$ cat config.mk
export PLATFORM = ihp-sg13g2
export DESIGN_NAME = fc_score_collector
export DESIGN_NICKNAME = d
export VERILOG_FILES = /design/src/rtl/fc_pkg.sv /design/src/rtl/fc_score_buffer.sv /design/src/rtl/fc_score_collector.sv
export SDC_FILE = /design/constraint.sdc
export NUM_CORES = 1
export LEC_CHECK = 0
export ABC_AREA = 1
export BUFFER_PORTS_ARGS = -buffer_cell sg13g2_buf_4
export CORE_AREA = 18 18 194 197
export CTS_CLUSTER_SIZE = 6
export DETAILED_ROUTE_END_ITERATION = 10
export DIE_AREA = 0 0 212 215
export GPL_TIMING_DRIVEN = 0
export PLACE_DENSITY_LB_ADDON = 0.12
export SYNTH_ARGS = -nofsm -noshare
export SYNTH_HDL_FRONTEND = slang
export SYNTH_SLANG_ARGS = --single-unit
$ cat constraint.sdc
create_clock -name clk -period 1.3 [get_ports clk]
set_clock_uncertainty 0.15 [all_clocks]
set_input_delay 0.39 -clock clk [delete_from_list [all_inputs] [get_ports clk]]
set_output_delay 0.39 -clock clk [all_outputs]
set_load 0.02 [all_outputs]
$ cat src/rtl/fc_pkg.sv
// Shared types and sizing for the FC classification front end.
// Frame geometry, controller state encoding and the timeout class code.
package fc_pkg;

   localparam int N_SCORES = 10;
   localparam int DATA_W   = 16;
   localparam int IDX_W    = 4;

   localparam logic [IDX_W-1:0] CLASS_TIMEOUT = '1;

   typedef enum logic [1:0] {
      ST_FILL  = 2'd0,
      ST_CLEAR = 2'd1,
      ST_RUN   = 2'd2,
      ST_HOLD  = 2'd3
   } fc_state_e;

   typedef logic [DATA_W-1:0] score_t;

endpackage

$ cat src/rtl/fc_score_buffer.sv
// N-entry score register file, written one entry per cycle at wr_idx_i.
// Write lands on the clock edge; scores_o is the flattened register contents.
module fc_score_buffer
   import fc_pkg::*;
(
   input  logic                         clk_i,
   input  logic                         rst_ni,
   input  logic                         wr_en_i,
   input  logic [IDX_W-1:0]             wr_idx_i,
   input  logic [DATA_W-1:0]            wr_data_i,
   output logic [N_SCORES*DATA_W-1:0]   scores_o
);

   score_t mem_q [N_SCORES];

   // Compare-per-entry decode keeps out-of-range indices harmless.
   always_ff @(posedge clk_i or negedge rst_ni) begin
      if (!rst_ni) begin
         for (int k = 0; k < N_SCORES; k++) begin
            mem_q[k] <= '0;
         end
      end else if (wr_en_i) begin
         for (int k = 0; k < N_SCORES; k++) begin
            if (wr_idx_i == IDX_W'(k)) begin
               mem_q[k] <= wr_data_i;
            end
         end
      end
   end

   for (genvar g = 0; g < N_SCORES; g++) begin : g_flat
      assign scores_o[g*DATA_W +: DATA_W] = mem_q[g];
   end

endmodule

$ cat src/rtl/fc_score_collector.sv
// Collects a 10-score frame, sequences the argmax comparator, returns the class.
// Clear at T+1 after last beat, result one cycle after done; out_ready low stalls in HOLD.
module fc_score_collector
   import fc_pkg::*;
#(
   parameter int TIMEOUT = 32
)
(
   input  logic                         clk,
   input  logic                         reset,
   input  logic                         in_valid,
   input  logic [DATA_W-1:0]            in_data,
   input  logic                         in_last,
   output logic                         in_ready,
   output logic [N_SCORES*DATA_W-1:0]   scores,
   output logic                         cmp_clear,
   output logic                         cmp_enable,
   input  logic                         cmp_done,
   input  logic [IDX_W-1:0]             cmp_result,
   output logic                         out_valid,
   output logic [IDX_W-1:0]             out_class,
   input  logic                         out_ready,
   output logic                         err_len,
   output logic                         err_timeout
);

   localparam int              WD_W    = $clog2(TIMEOUT);
   localparam logic [WD_W-1:0] WD_LAST = WD_W'(TIMEOUT - 1);

   fc_state_e        state_q;
   logic [IDX_W-1:0] wr_idx_q;
   logic [WD_W-1:0]  wdog_q;
   logic             cmp_clear_q;
   logic             cmp_enable_q;
   logic             out_valid_q;
   logic [IDX_W-1:0] out_class_q;
   logic             err_len_q;
   logic             err_timeout_q;

   logic             beat_acc;
   logic             beat_full;

   assign in_ready  = (state_q == ST_FILL);
   assign beat_acc  = in_valid && in_ready;
   assign beat_full = (wr_idx_q == IDX_W'(N_SCORES - 1));

   fc_score_buffer u_buf (
      .clk_i     (clk),
      .rst_ni    (reset),
      .wr_en_i   (beat_acc),
      .wr_idx_i  (wr_idx_q),
      .wr_data_i (in_data),
      .scores_o  (scores)
   );

   always_ff @(posedge clk or negedge reset) begin
      if (!reset) begin
         state_q       <= ST_FILL;
         wr_idx_q      <= '0;
         wdog_q        <= '0;
         cmp_clear_q   <= 1'b0;
         cmp_enable_q  <= 1'b0;
         out_valid_q   <= 1'b0;
         out_class_q   <= '0;
         err_len_q     <= 1'b0;
         err_timeout_q <= 1'b0;
      end else begin
         case (state_q)
            ST_FILL: begin
               if (beat_acc) begin
                  if (beat_full) begin
                     // A full frame is processed even if in_last was missing.
                     wr_idx_q    <= '0;
                     cmp_clear_q <= 1'b1;
                     state_q     <= ST_CLEAR;
                     if (!in_last) begin
                        err_len_q <= 1'b1;
                     end
                  end else if (in_last) begin
                     wr_idx_q  <= '0;
                     err_len_q <= 1'b1;
                  end else begin
                     wr_idx_q <= wr_idx_q + 1'b1;
                  end
               end
            end
            ST_CLEAR: begin
               cmp_clear_q  <= 1'b0;
               cmp_enable_q <= 1'b1;
               wdog_q       <= '0;
               state_q      <= ST_RUN;
            end
            ST_RUN: begin
               if (cmp_done) begin
                  out_class_q  <= cmp_result;
                  cmp_enable_q <= 1'b0;
                  out_valid_q  <= 1'b1;
                  wdog_q       <= '0;
                  state_q      <= ST_HOLD;
               end else if (wdog_q == WD_LAST) begin
                  out_class_q   <= CLASS_TIMEOUT;
                  err_timeout_q <= 1'b1;
                  cmp_enable_q  <= 1'b0;
                  out_valid_q   <= 1'b1;
                  wdog_q        <= '0;
                  state_q       <= ST_HOLD;
               end else begin
                  wdog_q <= wdog_q + 1'b1;
               end
            end
            ST_HOLD: begin
               if (out_ready) begin
                  out_valid_q <= 1'b0;
                  state_q     <= ST_FILL;
               end
            end
            default: begin
               state_q <= ST_FILL;
            end
         endcase
      end
   end

   assign cmp_clear   = cmp_clear_q;
   assign cmp_enable  = cmp_enable_q;
   assign out_valid   = out_valid_q;
   assign out_class   = out_class_q;
   assign err_len     = err_len_q;
   assign err_timeout = err_timeout_q;

   a_clr_en_excl : assert property (@(posedge clk) disable iff (!reset)
      !(cmp_clear && cmp_enable));

   a_hold_stable : assert property (@(posedge clk) disable iff (!reset)
      (out_valid && !out_ready) |=> (out_valid && $stable(out_class)));

   a_scores_frozen : assert property (@(posedge clk) disable iff (!reset)
      (state_q != ST_FILL) |=> $stable(scores));

endmodule

# After elaboration in Yosys (flattened, before gate mapping)
# Index checks and enable logic that the tools add are counted.
[totals]
regBits = 180
out_inout_bits = 170
word_cells = 92
[classes]
add_sub_neg = 2
n_eq_ne = 18
n_mux = 26
bitwise_logic = 1
n_reduce_logical = 26
[ops]
columns = ["operator", "n"]
rows = [
  ["$reduce_and 2->1", 13],
  ["$eq 4x3->1 const B", 4],
  ["$mux 4", 4],
  ["$mux 1", 10],
  ["$mux 2", 5],
  ["$mux 5", 2],
  ["$pmux 5 s2", 1],
  ["$reduce_bool 2->1", 5],
  ["$reduce_and 3->1", 3],
  ["$eq 4x2->1 const B", 2],
  ["$eq 4x4->1 const B", 2],
  ["$pmux 2 s4", 1],
  ["$reduce_and 4->1", 2],
  ["$pmux 1 s2", 3],
  ["$add 5x1->5 const B", 1],
  ["$eq 5x5->1 const B", 1],
  ["$add 4x1->4 const B", 1],
  ["$eq 2x2->1 const B", 2],
  ["$eq 4x1->1 const B", 1],
  ["$logic_not 4->1", 1],
  ["$ne 2x1->1 const B", 2],
  ["$ne 2x2->1 const B", 2],
  ["$ne 3x3->1 const B", 1],
  ["$eq 2x1->1 const B", 1],
  ["other kinds (3)", 3],
]

# Depth between registers and ports, before layout
# Gate-level depths: netlist of run 1.
[depth]
ltp_word = 4
ltp_mapped = 9
mapped_depth_nobuf = 8

# Modules after synthesis
# Synthesis of run 1 repeated with hierarchy kept, for this count alone.
[hier_totals]
cells_unflattened = 861
hier_area_um2 = 14850.8
[by_module_without_submodules]
columns = ["module", "instances", "cells_per_inst", "area_each_um2"]
rows = [
  ["fc_score_buffer", 1, 746, 13083.6],
  ["fc_score_collector", 1, 115, 1767.2],
]

# Least setup slack after synthesis of run 1
# Ideal clock, no wire load.
[synth_timing]
path_kind = "input -> register"
from = "input port in_valid"
to = "register u_buf.mem_q (netlist bit u_buf.scores_o[110])"
setup_time_ps = 126
arrival_ps = 900
required_time_ps = 1024
setup_slack_ps = 124
path_stages = 8
cell_sequence = "nand2_2 -> inv_4 -> buf_8 -> nand3_1 -> buf_4 -> buf_8 -> nand2_1 -> o21ai_1"
[synth_via]
elab_chain_len = 2
[synth_lines]
columns = ["element", "line", "source"]
rows = [
  ["from (decl)", "fc_score_collector.sv:11", "input logic in_valid,"],
  ["$logic_and 1x1->1", "fc_score_collector.sv:44", "assign beat_acc = in_valid && in_ready;"],
  ["$reduce_and 2->1 (no line)", "n/a", ""],
  ["to (signal, indexed assignment)", "fc_score_buffer.sv:25", "mem_q[k] <= wr_data_i;"],
  ["to (decl)", "fc_score_buffer.sv:14", "score_t mem_q [N_SCORES];"],
]
# No other way between the ends.
# A chain may end at the register's enable or synchronous reset.

# Final worst setup path of run 1
[layout_timing]
from = "register state_q[1]"
to = "register u_buf.mem_q (netlist bit u_buf.scores_o[81])"
[layout_via]
elab_chain_len = 3
[layout_lines]
columns = ["element", "line", "source"]
rows = [
  ["from (decl)", "fc_score_collector.sv:30", "fc_state_e state_q;"],
  ["from (signal assigned)", "fc_score_collector.sv:58", "state_q <= ST_FILL;"],
  ["from (signal assigned)", "fc_score_collector.sv:75", "state_q <= ST_CLEAR;"],
  ["from (signal assigned)", "fc_score_collector.sv:91", "state_q <= ST_RUN;"],
  ["$logic_not 2->1", "fc_score_collector.sv:43", "assign in_ready = (state_q == ST_FILL);"],
  ["$logic_and 1x1->1", "fc_score_collector.sv:44", ""],
  ["$reduce_and 2->1 (no line)", "n/a", ""],
]
# No other way between the ends.

==> metrics.md, run 1 <==
| Metric | Value |
|---|---|
| Run status | `finished with violations` |
| Violations in the final reports | `fanout limit, setup timing` |
| Number of instances in the synthesized netlist | `about 660` |
| Number of hold violations in the final report | `0` |
| Max-slew violation count | `0` |
| Average instance area after synthesis | `19.8 um2` |
| Number of max-fanout violations in the final report | `1` |
| Power Internal | `18200 uW` |
| Clock power share | `22.1%` |
| Final Cycle Share | `106%` |
| Required time reported for the critical path endpoint | `1370 ps` |
| First-pass GRT wire length | `roughly 52000 um` |
| CP Max Fanout | `8` |
| Crit Path Class | `register to register` |
| Buffer type at the clock tree root | `buf_8` |
| Number of synthesized register bits | `180` |
| Core area | `around 31000 um2` |
| Syn. warnings | `1` |
| Largest area contributor in the netlist | `dfrbpq_1` |
| Cells along the critical path | `nor2_2 -> nand2_2 -> inv_4 -> buf_8 -> buf_16 -> nand3_1 -> buf_4 -> buf_8 -> buf_16 -> o21ai_1` |
| Die height | `215 um` |
| Clk pin slew, worst setup/hold paths | `roughly 30 ps` |
| Global routing Metal2 resource utilization | `24.7%` |
| Combined area of all synthesized cells | `13100 um2` |
| Number of filler cells placed in the layout | `between 1000 and 1500` |
| Routability Congestion | `0.570` |
| Part of the Yosys area used for sequential elements | `67.5%` |
| Power dissipated by switching net loads | `6520 uW` |
| Routing usage on Metal4 | `0.0988%` |
| IO Pins | `196` |
| Post-layout utilization of the core | `65.0%` |
| Clock buffer count from CTS | `49` |
| Combinational cell fraction of total power | `29.2%` |
| Maximum number of pins on one net before global-route repair | `17` |
| Leakage | `0.901 uW` |
| Sequential group share of total power | `48.8%` |
| Number of vias per cell after detailed routing | `5.92` |
| Post-route DRC violation count | `0` |
| Peak VDD IR | `about 26000 uV` |
| Antenna violations before repair | `0` |
| Mapped Nets | `687` |
| Unrepaired setup endpoints after global routing | `yes` |
| Die X | `about 210 um` |
| Tap cells | `0` |
| Unique cell type count in the Yosys netlist | `20` |
| Count of TritonRoute iterations in the first routing pass | `4` |
| Arrival time of data at the critical path endpoint | `1440 ps` |
| Worst-path cell with the longest stage delay | `dfrbpq_2` |
| Total number of vias | `6241` |
| FMAX | `roughly 0.73 GHz` |
| Class of the tightest hold or removal check | `input port to register` |
| HPWL after DPL | `27100 um` |
| Layout Area Growth over Synthesis | `55.4%` |
| Number of nets with antenna violations after routing | `0` |
| Setup Viol. Count Final | `66` |
| Ant. Diodes | `0` |
| Main area contributors after synthesis | `dfrbpq_1 68%, o21ai_1 11%, nand2_1 10%, buf_8 2.9%, buf_4 2.1%` |
| Die area | `45600 um2` |
| Total clock sinks | `180` |
| Vias in the first global route | `6404` |
| Max-slew headroom | `83.9%` |
| Primary FF master, synth | `dfrbpq_1` |
| Final total negative setup slack | `-1470 ps` |
| Starting DRT DRC Count | `330` |
| Floorplan row count | `47` |
| Crit. End Element | `register` |
| TritonCTS clock tree | `built` |
| Clock latency on the worst-skew pair | `370 ps` |
| Buffer depth of the longest clock path | `3` |
| Highest-utilization routing layer at the global route stage | `Metal2` |
| Initial core utilization | `41.8%` |
| Top-area cell type share of the netlist area | `67.5%` |
| Congestion Overflow GR | `0` |
| Metal3 GRT Util | `17.5%` |
| Post-layout net count | `1071` |
| Pre-CTS setup slack | `-515 ps` |
| Final WL | `36900 um` |
| CTS H-Tree Depth | `5` |
| IO buf count | `195` |
| Wirelength per Cell | `35.0 um` |
| Switching fraction of total power | `26.3%` |
| CP max stage delay | `approximately 190 ps` |
| Crit start category | `register` |
| Slew at the pin with the worst max-slew slack | `just over 400 ps` |
| List of most frequent post-synthesis cells | `180 x dfrbpq_1, 180 x nand2_1, 165 x o21ai_1` |
| Min setup slack post-route | `-73.5 ps` |
| Cell area power density | `1220 nW/um2` |
| GR Util All Layers | `between 10% and 20%` |
| Minimum clock period | `1370 ps` |
| Proportion of layout cells with a drive suffix above 1 | `40.3%` |
| Maxcap violations | `0` |
| Count of hold-fix buffers inserted at cts | `0` |
per-stage QoR:
step           cell area, um2  hold slack [ps]  cells  total power [uW]
6_report                20300             54.1   1055             24800
5_1_grt                 20300             33.5   1055             25700
4_1_cts                 18800             33.7   1022             24200
3_5_place_dp            16500              134    937             18500
3_3_place_gp            15900              129    856             18200
2_1_floorplan           13100              125    661             14600
cells in the final DEF (no fill, tap or decap), types with 20 or more instances in the layout:
cell type and instances:
buf_1 85, buf_16 46, buf_4 201, buf_8 80, dfrbpq_1 175, inv_1 44, nand2_1 111, nand2_2 72
nor2_1 20, o21ai_1 165
per-layer routing:
metal   share of wire (%)  wire, um
Metal5              0.019         7
Metal4                2.9      1060
Metal3                 47     17300
Metal2                 50     18500
final cells by class:
class                           count  area, um2  area share (%)
Buffer                             41        934            4.60
Clock buffer                       49       1500            7.41
Timing Repair Buffer              333       5170            25.5
Sequential cell                   180       8830            43.5
Clock inverter                     12       65.3           0.322
Multi-Input combinational cell    405       3600            17.7
Inverter                           35        200           0.983
worst max-delay path: cells and delay by family (launching register included):
kind                   cells  cell delay (ps)
DFF                        1              190
buffers and inverters      6              470
and+or+nand+nor            3              280
AOI/OAI and AO/OA          1              120
final timing paths:
path / startpoint / to / slack (ps) / cells after the start
min: cmp_result[0] / out_class[0] / 50 / 3
min reg2reg: u_buf.scores_o[96] / u_buf.scores_o[96] / 140 / 2
max in group asynchronous: reset / u_buf.scores_o[95] / 110 / 5
min in group asynchronous: reset / wdog_q[1] / 380 / 3
max: state_q[1] / u_buf.scores_o[81] / -70 / 10
max reg2reg: state_q[1] / u_buf.scores_o[81] / -70 / 10
power by group through the flow:
stage          Clock, uW  Sequential (uW)  Combinational [uW]
2_1_floorplan          0            12900                1630
3_5_place_dp           0            12000                6450
4_1_cts             5480            12000                6740
6_report            5460            12100                7220
3_3_place_gp           0            12000                6220
5_1_grt             5740            12300                7740
what timing repair did:
action | 4_1_cts | 5_1_grt
pin swaps | 5 | 6
gates resized for setup | 97 | 151
setup endpoints to repair | 158 | 173
setup buffers | 24 | 33
flip-flops by register name, indices dropped and copies added, names as in the netlist:
register	cells
u_buf.scores_o	160
wdog_q	5
out_class	4
wr_idx_q	4
state_q	2
cmp_clear	1
cmp_enable	1
err_len	1
err_timeout	1
out_valid	1
logic make-up (layout without fill, tap and decap cells):
group	count (synthesis)	in the layout	synth area share (%)
AOI/OAI and AO/OA	175	175	12.2
DFF	180	180	67.5
buffers and inverters	76	470	6.95
and+or+nand+nor	230	230	13.3
Power figures use the tool's default switching activity.
==> inputs of run 2 (changes only) <==
CORE_AREA = 18 18 152 208   (was 18 18 194 197)
DIE_AREA = 0 0 170 226   (was 0 0 212 215)
==> run 2 against run 1 <==
Net effect:
- the run still ends with fanout limit, setup timing unresolved
- core utilization is 13 points higher
- cell count is 1.2% lower
- non-clock buffer count fell by 13
- largest cell class unchanged
==> metrics.md, run 2 (synthesized netlist as in run 1, its figures left out) <==
| Metric | Value |
|---|---|
| Leading cell types in the layout, fill and taps excluded | `213 x buf_4, 165 x o21ai_1, 164 x dfrbpq_1` |
| Placed cells | `935` |
| Antenna violations before repair | `0` |
| Leakage | `about 0.56 uW` |
| IO buf count | `195` |
| Beginning of the worst hold path | `cmp_result[1]` |
| Vias in the first global route | `6467` |
| Final Cycle Share | `107%` |
| Final WL | `35800 um` |
| Starting DRT DRC Count | `421` |
| Buffer type at the clock tree root | `buf_8` |
| Total number of vias | `6403` |
| Max-slew violation count | `0` |
| Count of TritonRoute iterations in the first routing pass | `4` |
| Endpoint of the worst hold path | `out_class[1]` |
| Number of filler cells placed in the layout | `roughly 920` |
| Crit Path Class | `register to register` |
| Tap cells | `0` |
| Total clock sinks | `180` |
| Max-slew headroom | `83.7%` |
| Commonest non-fill, non-tap cell in the layout | `buf_4` |
| Number of vias per cell after detailed routing | `6.14` |
| Flip-flop count of the largest register after layout | `160` |
| Floorplan row count | `50` |
| Slew at the pin with the worst max-slew slack | `409 ps` |
| Minimum clock period | `1390 ps` |
| FMAX | `0.720 GHz` |
| Post-layout utilization of the core | `78.2%` |
| TritonCTS clock tree | `built` |
| HPWL after DPL | `25400 um` |
| Initial core utilization | `approximately half` |
| Die height | `226 um` |
| Clock buffer count from CTS | `49` |
| Global routing Metal2 resource utilization | `a little under a third` |
| Buffer depth of the longest clock path | `3` |
| Congestion Overflow GR | `0` |
| Run status | `finished with violations` |
| Cell depth of the worst hold path | `3` |
| Routability Congestion | `0.582` |
| Metal3 GRT Util | `roughly a fifth` |
| Post-route DRC violation count | `0` |
| Ant. Diodes | `0` |
| Wirelength per Cell | `34.4 um` |
| Clock latency on the worst-skew pair | `370 ps` |
| Count of hold-fix buffers inserted at cts | `0` |
| Unrepaired setup endpoints after global routing | `yes` |
| Setup Viol. Count Final | `34` |
| IO Pins | `196` |
| CTS H-Tree Depth | `5` |
| Core area | `between 20000 and 30000 um2` |
| Final Non-Filler Cells | `around 1000` |
| Number of max-fanout violations in the final report | `1` |
| Hold_ws | `55.7 ps` |
| Routing usage on Metal4 | `0.328%` |
| Required time reported for the critical path endpoint | `1380 ps` |
| Post-layout net count | `between 1000 and 1500` |
| Violations in the final reports | `fanout limit, setup timing` |
| Die X | `between 150 and 200 um` |
| Capture instance of the worst register-to-register path | `u_buf.scores_o[119]` |
| Layout Area Growth over Synthesis | `51.1%` |
| Number of hold violations in the final report | `0` |
| CP Max Fanout | `8` |
| First-pass GRT wire length | `between 50000 and 60000 um` |
| Number of nets with antenna violations after routing | `0` |
| Slack of the worst reg-to-reg path | `-90 ps` |
| Die area | `38400 um2` |
| Arrival time of data at the critical path endpoint | `~1500 ps` |
| Cell area power density | `1250 nW/um2` |
| FF-to-FF Start | `state_q[1]` |
| Min setup slack post-route | `-88.8 ps` |
| Maximum number of pins on one net before global-route repair | `17` |
| Crit. End Element | `register` |
| Crit start category | `register` |
| Highest-utilization routing layer at the global route stage | `Metal2` |
| Peak VDD IR | `17300 uV` |
| GR Util All Layers | `12.2%` |
| Proportion of layout cells with a drive suffix above 1 | `38.8%` |
| Maxcap violations | `0` |
| Depth of the worst register-to-register path | `10` |
| Clk pin slew, worst setup/hold paths | `30 ps` |
| Class of the tightest hold or removal check | `input port to register` |
==> run 2: cell count changes in the layout (fill, tap and decap cells not counted), moves of 2 or more <==
cell,previous run,this run
nand2_1,111,139
nand2_2,72,44
buf_4,201,213
buf_1,85,74
buf_16,46,35
dfrbpq_1,175,164
dfrbpq_2,5,16
buf_8,80,77
nor2_1,20,22
nor2_2,6,4
==> run 2: cell type report <==
class / count / area, um2 / area share, %
multi-input cells: 405 / 3490 / 17.7
inverters: 35 / 200 / 1.01
repair buffers: 320 / 4820 / 24.4
plain buffers: 41 / 807 / 4.09
clock buffers: 49 / 1500 / 7.62
flip-flops and latches: 180 / 8850 / 44.8
clock inverters: 12 / 65.3 / 0.331
==> run 2: metrics by stage <==
step / power (uW) / area, um2 / setup WS (ps) / TNS, ps
detailed placement: 18400 / 16500 / -504 / -66030
finish: 24600 / 19700 / -88.8 / -1250
floorplan: 14600 / 13100 / 124 / 0
global route: 25500 / 19700 / -163 / -6350
CTS: 24200 / 19000 / -93.3 / -3910
global placement: 18100 / 15900 / -632 / -111100
==> run 2: worst max path at each step <==
stage | from | endpoint | slack [ps] | cells past startpoint
final | state_q[1] | u_buf.scores_o[119] | -90 | 10
after global routing | state_q[1] | u_buf.scores_o[130] | -160 | 9
after CTS | state_q[0] | u_buf.scores_o[68] | -90 | 10
after detailed placement | in_valid | u_buf.scores_o[44] | -500 | 10
after global placement | reset | u_buf.scores_o[99] | -630 | 1
after floorplan | in_valid | u_buf.scores_o[110] | 120 | 8
==> run 2: metal layers <==
metal	share of wire, %	up-vias	wire length [um]
Metal1	-	3081	-
Metal2	52	3105	18800
Metal3	44	215	15700
Metal4	3.6	2	1300
Metal5	0.025	-	9
==> run 2: critical path: stages (launching register included) <==
cell      delay (ps)
dfrbpq_2         180
nor2_2            80
nand2_2           90
inv_4             50
buf_1             80
buf_2             80
nand4_1          100
buf_2            140
buf_4            100
buf_8             90
o21ai_1          100
==> run 2: report_power, final <==
part | internal (uW) | total (uW) | switching (uW)
combinational | 3440 | 7040 | 3600
sequential | 10900 | 12000 | 1090
clock | 3680 | 5510 | 1830
==> run 2: repair_timing <==
| item | 4_1_cts | 5_1_grt |
|---|---|---|
| pin swaps | 6 | 8 |
| setup endpoints to repair | 155 | 175 |
| resized for setup | 107 | 95 |
| setup buffers | 32 | 17 |
==> inputs of run 3 (changes only) <==
CELL_PAD_IN_SITES_DETAIL_PLACEMENT = 1   (was unset)
CELL_PAD_IN_SITES_GLOBAL_PLACEMENT = 1   (was unset)
CORE_AREA = 18 18 167 229   (was 18 18 152 208)
DIE_AREA = 0 0 185 247   (was 0 0 170 226)
SKIP_CTS_REPAIR_TIMING = 1   (was unset)
==> run 3 against run 2 <==
Net effect:
- the run still ends with fanout limit, setup timing unresolved
- flip-flop and latch count did not move
- sequential share of layout area fell by 0.80 points
- clock-buffer cell count did not move
- first-iteration DRC count fell by 21%
- register-to-register slack barely moved
- worst hold slack improved by 4.0 ps
- combinational power rose by 3%
- design area rose by 1.5%
- die area rose by 19%
- critical endpoint is now in_ready
==> metrics.md, run 3 (synthesized netlist as in run 1, its figures left out) <==
| Metric | Value |
|---|---|
| Minimum clock period | `roughly 1400 ps` |
| Layout Area Growth over Synthesis | `53.4%` |
| Slew at the pin with the worst max-slew slack | `approximately 440 ps` |
| Die X | `185 um` |
| Clock buffer count from CTS | `between 40 and 50` |
| Floorplan row count | `55` |
| Class of the tightest hold or removal check | `input port to register` |
| Peak VDD IR | `13600 uV` |
| Antenna violations before repair | `0` |
| Clock power share | `22.4%` |
| HPWL after DPL | `29000 um` |
| Ant. Diodes | `0` |
| Post-layout utilization of the core | `about two thirds` |
| Beginning of the worst hold path | `cmp_result[1]` |
| CP Max Fanout | `3` |
| Required time reported for the critical path endpoint | `approximately 760 ps` |
| Die height | `247 um` |
| Post-layout net count | `1053` |
| Post-detailed-placement cell area | `approximately 16000 um2` |
| Number of filler cells placed in the layout | `1775` |
| Run status | `finished with violations` |
| IO Pins | `between 150 and 200` |
| Leakage | `0.778 uW` |
| Endpoint of the worst hold path | `out_class[1]` |
| Sequential group share of total power | `48.6%` |
| First-pass GRT wire length | `54500 um` |
| Wirelength per Cell | `39.8 um` |
| Tap cells | `0` |
| FF-to-FF Start | `state_q[0]` |
| IO buf count | `a little under 200` |
| Crit Path Class | `register to output pin` |
| Power Internal | `between 15000 and 20000 uW` |
| Crit start category | `register` |
| Cell area power density | `1240 nW/um2` |
| Combinational cell fraction of total power | `29.0%` |
| Count of TritonRoute iterations in the first routing pass | `5` |
| Die area | `45700 um2` |
| Number of nets with antenna violations after routing | `0` |
| Slack of the worst reg-to-reg path | `-90 ps` |
| Setup Viol. Count Final | `88` |
| Core area | `slightly above 30000 um2` |
| Multi-input gate area in the final layout | `between 3000 and 4000 um2` |
| Switching fraction of total power | `a little over a quarter` |
| Clk pin slew, worst setup/hold paths | `30 ps` |
| Initial core utilization | `42.3%` |
| Starting DRT DRC Count | `332` |
| Routability Congestion | `0.538` |
| Buffer depth of the longest clock path | `3` |
| Maximum number of pins on one net before global-route repair | `17` |
| Min setup slack post-route | `-96.1 ps` |
| Crit. End Element | `output pin` |
| Maxcap violations | `0` |
| FMAX | `0.716 GHz` |
| Register area | `~8800 um2` |
| TritonCTS clock tree | `built` |
| Flip-flop count of the largest register after layout | `160` |
| Final total negative setup slack | `-2840 ps` |
| Violations in the final reports | `fanout limit, setup timing` |
| Vias in the first global route | `6397` |
| Unrepaired setup endpoints after global routing | `yes` |
| Design area | `20000 um2` |
| CTS H-Tree Depth | `5` |
| Leading cell types in the layout, fill and taps excluded | `211 x buf_4, 178 x dfrbpq_1, 165 x o21ai_1` |
| Clock latency on the worst-skew pair | `around 370 ps` |
| Capture instance of the worst register-to-register path | `u_buf.scores_o[26]` |
| Power dissipated by switching net loads | `6780 uW` |
| Congestion Overflow GR | `0` |
| Number of hold violations in the final report | `0` |
| Depth of the worst register-to-register path | `10` |
| Proportion of layout cells with a drive suffix above 1 | `around two fifths` |
| Number of max-fanout violations in the final report | `1` |
| Max-slew headroom | `82.5%` |
| Number of vias per cell after detailed routing | `between 6 and 7` |
| Max-slew violation count | `0` |
| Tot Pwr | `24900 uW` |
| Total clock sinks | `180` |
| Final WL | `~41000 um` |
| Post-route DRC violation count | `0` |
| Placed cells | `936` |
| Final Non-Filler Cells | `slightly above 1000` |
| Buffer type at the clock tree root | `buf_8` |
| Total number of vias | `6468` |
| Final Cycle Share | `107%` |
| Commonest non-fill, non-tap cell in the layout | `buf_4` |
| Cell depth of the worst hold path | `3` |
| Arrival time of data at the critical path endpoint | `860 ps` |
| GR Util All Layers | `11.0%` |
## run 3: routing by layer
layer,up-vias,wire length (um),global-route usage (%)
Metal5,-,0,0
Metal4,0,1490,0.374
Metal3,191,17000,16.3
Metal2,3215,22800,28.3
Metal1,3062,-,-
## run 3: cell type report
type | count | share of cell area [%]
Inverter | 35 | 0.996
Clock inverter | 12 | 0.326
Buffer | 39 | 4.10
Timing Repair Buffer | 317 | 25.0
Multi-Input combinational cell | 405 | 18.1
Sequential cell | 180 | 44.0
Clock buffer | 49 | 7.51
## run 3: how the worst max path moves through the flow
stage                          start  cells after the start                   to
after CTS                 state_q[0]                     10   u_buf.scores_o[67]
after floorplan             in_valid                      8  u_buf.scores_o[110]
final                     state_q[0]                      3             in_ready
after global placement         reset                      1  u_buf.scores_o[123]
after detailed placement       reset                      6   u_buf.scores_o[30]
after global routing      state_q[0]                     10   u_buf.scores_o[29]
## run 3: power groups by stage
| stage | sequential [uW] | combinational (uW) | clock (uW) |
|---|---|---|---|
| detailed placement | 12000 | 6560 | 0 |
| finish | 12100 | 7220 | 5570 |
| global placement | 11900 | 6270 | 0 |
| global route | 12300 | 7710 | 5800 |
| floorplan | 12900 | 1630 | 0 |
| CTS | 11900 | 6610 | 5510 |
## run 3: through the flow
stage	setup WS (ps)	hold slack, ps
after floorplan	124	125
after detailed placement	-617	134
final	-96.1	59.7
after global routing	-181	34.9
after CTS	-446	44.1
after global placement	-636	130
## run 3: worst max-delay path: stages (launching register included)
cell	delay, ps
dfrbpq_2	190
nor2_2	90
buf_1	100
buf_4	100
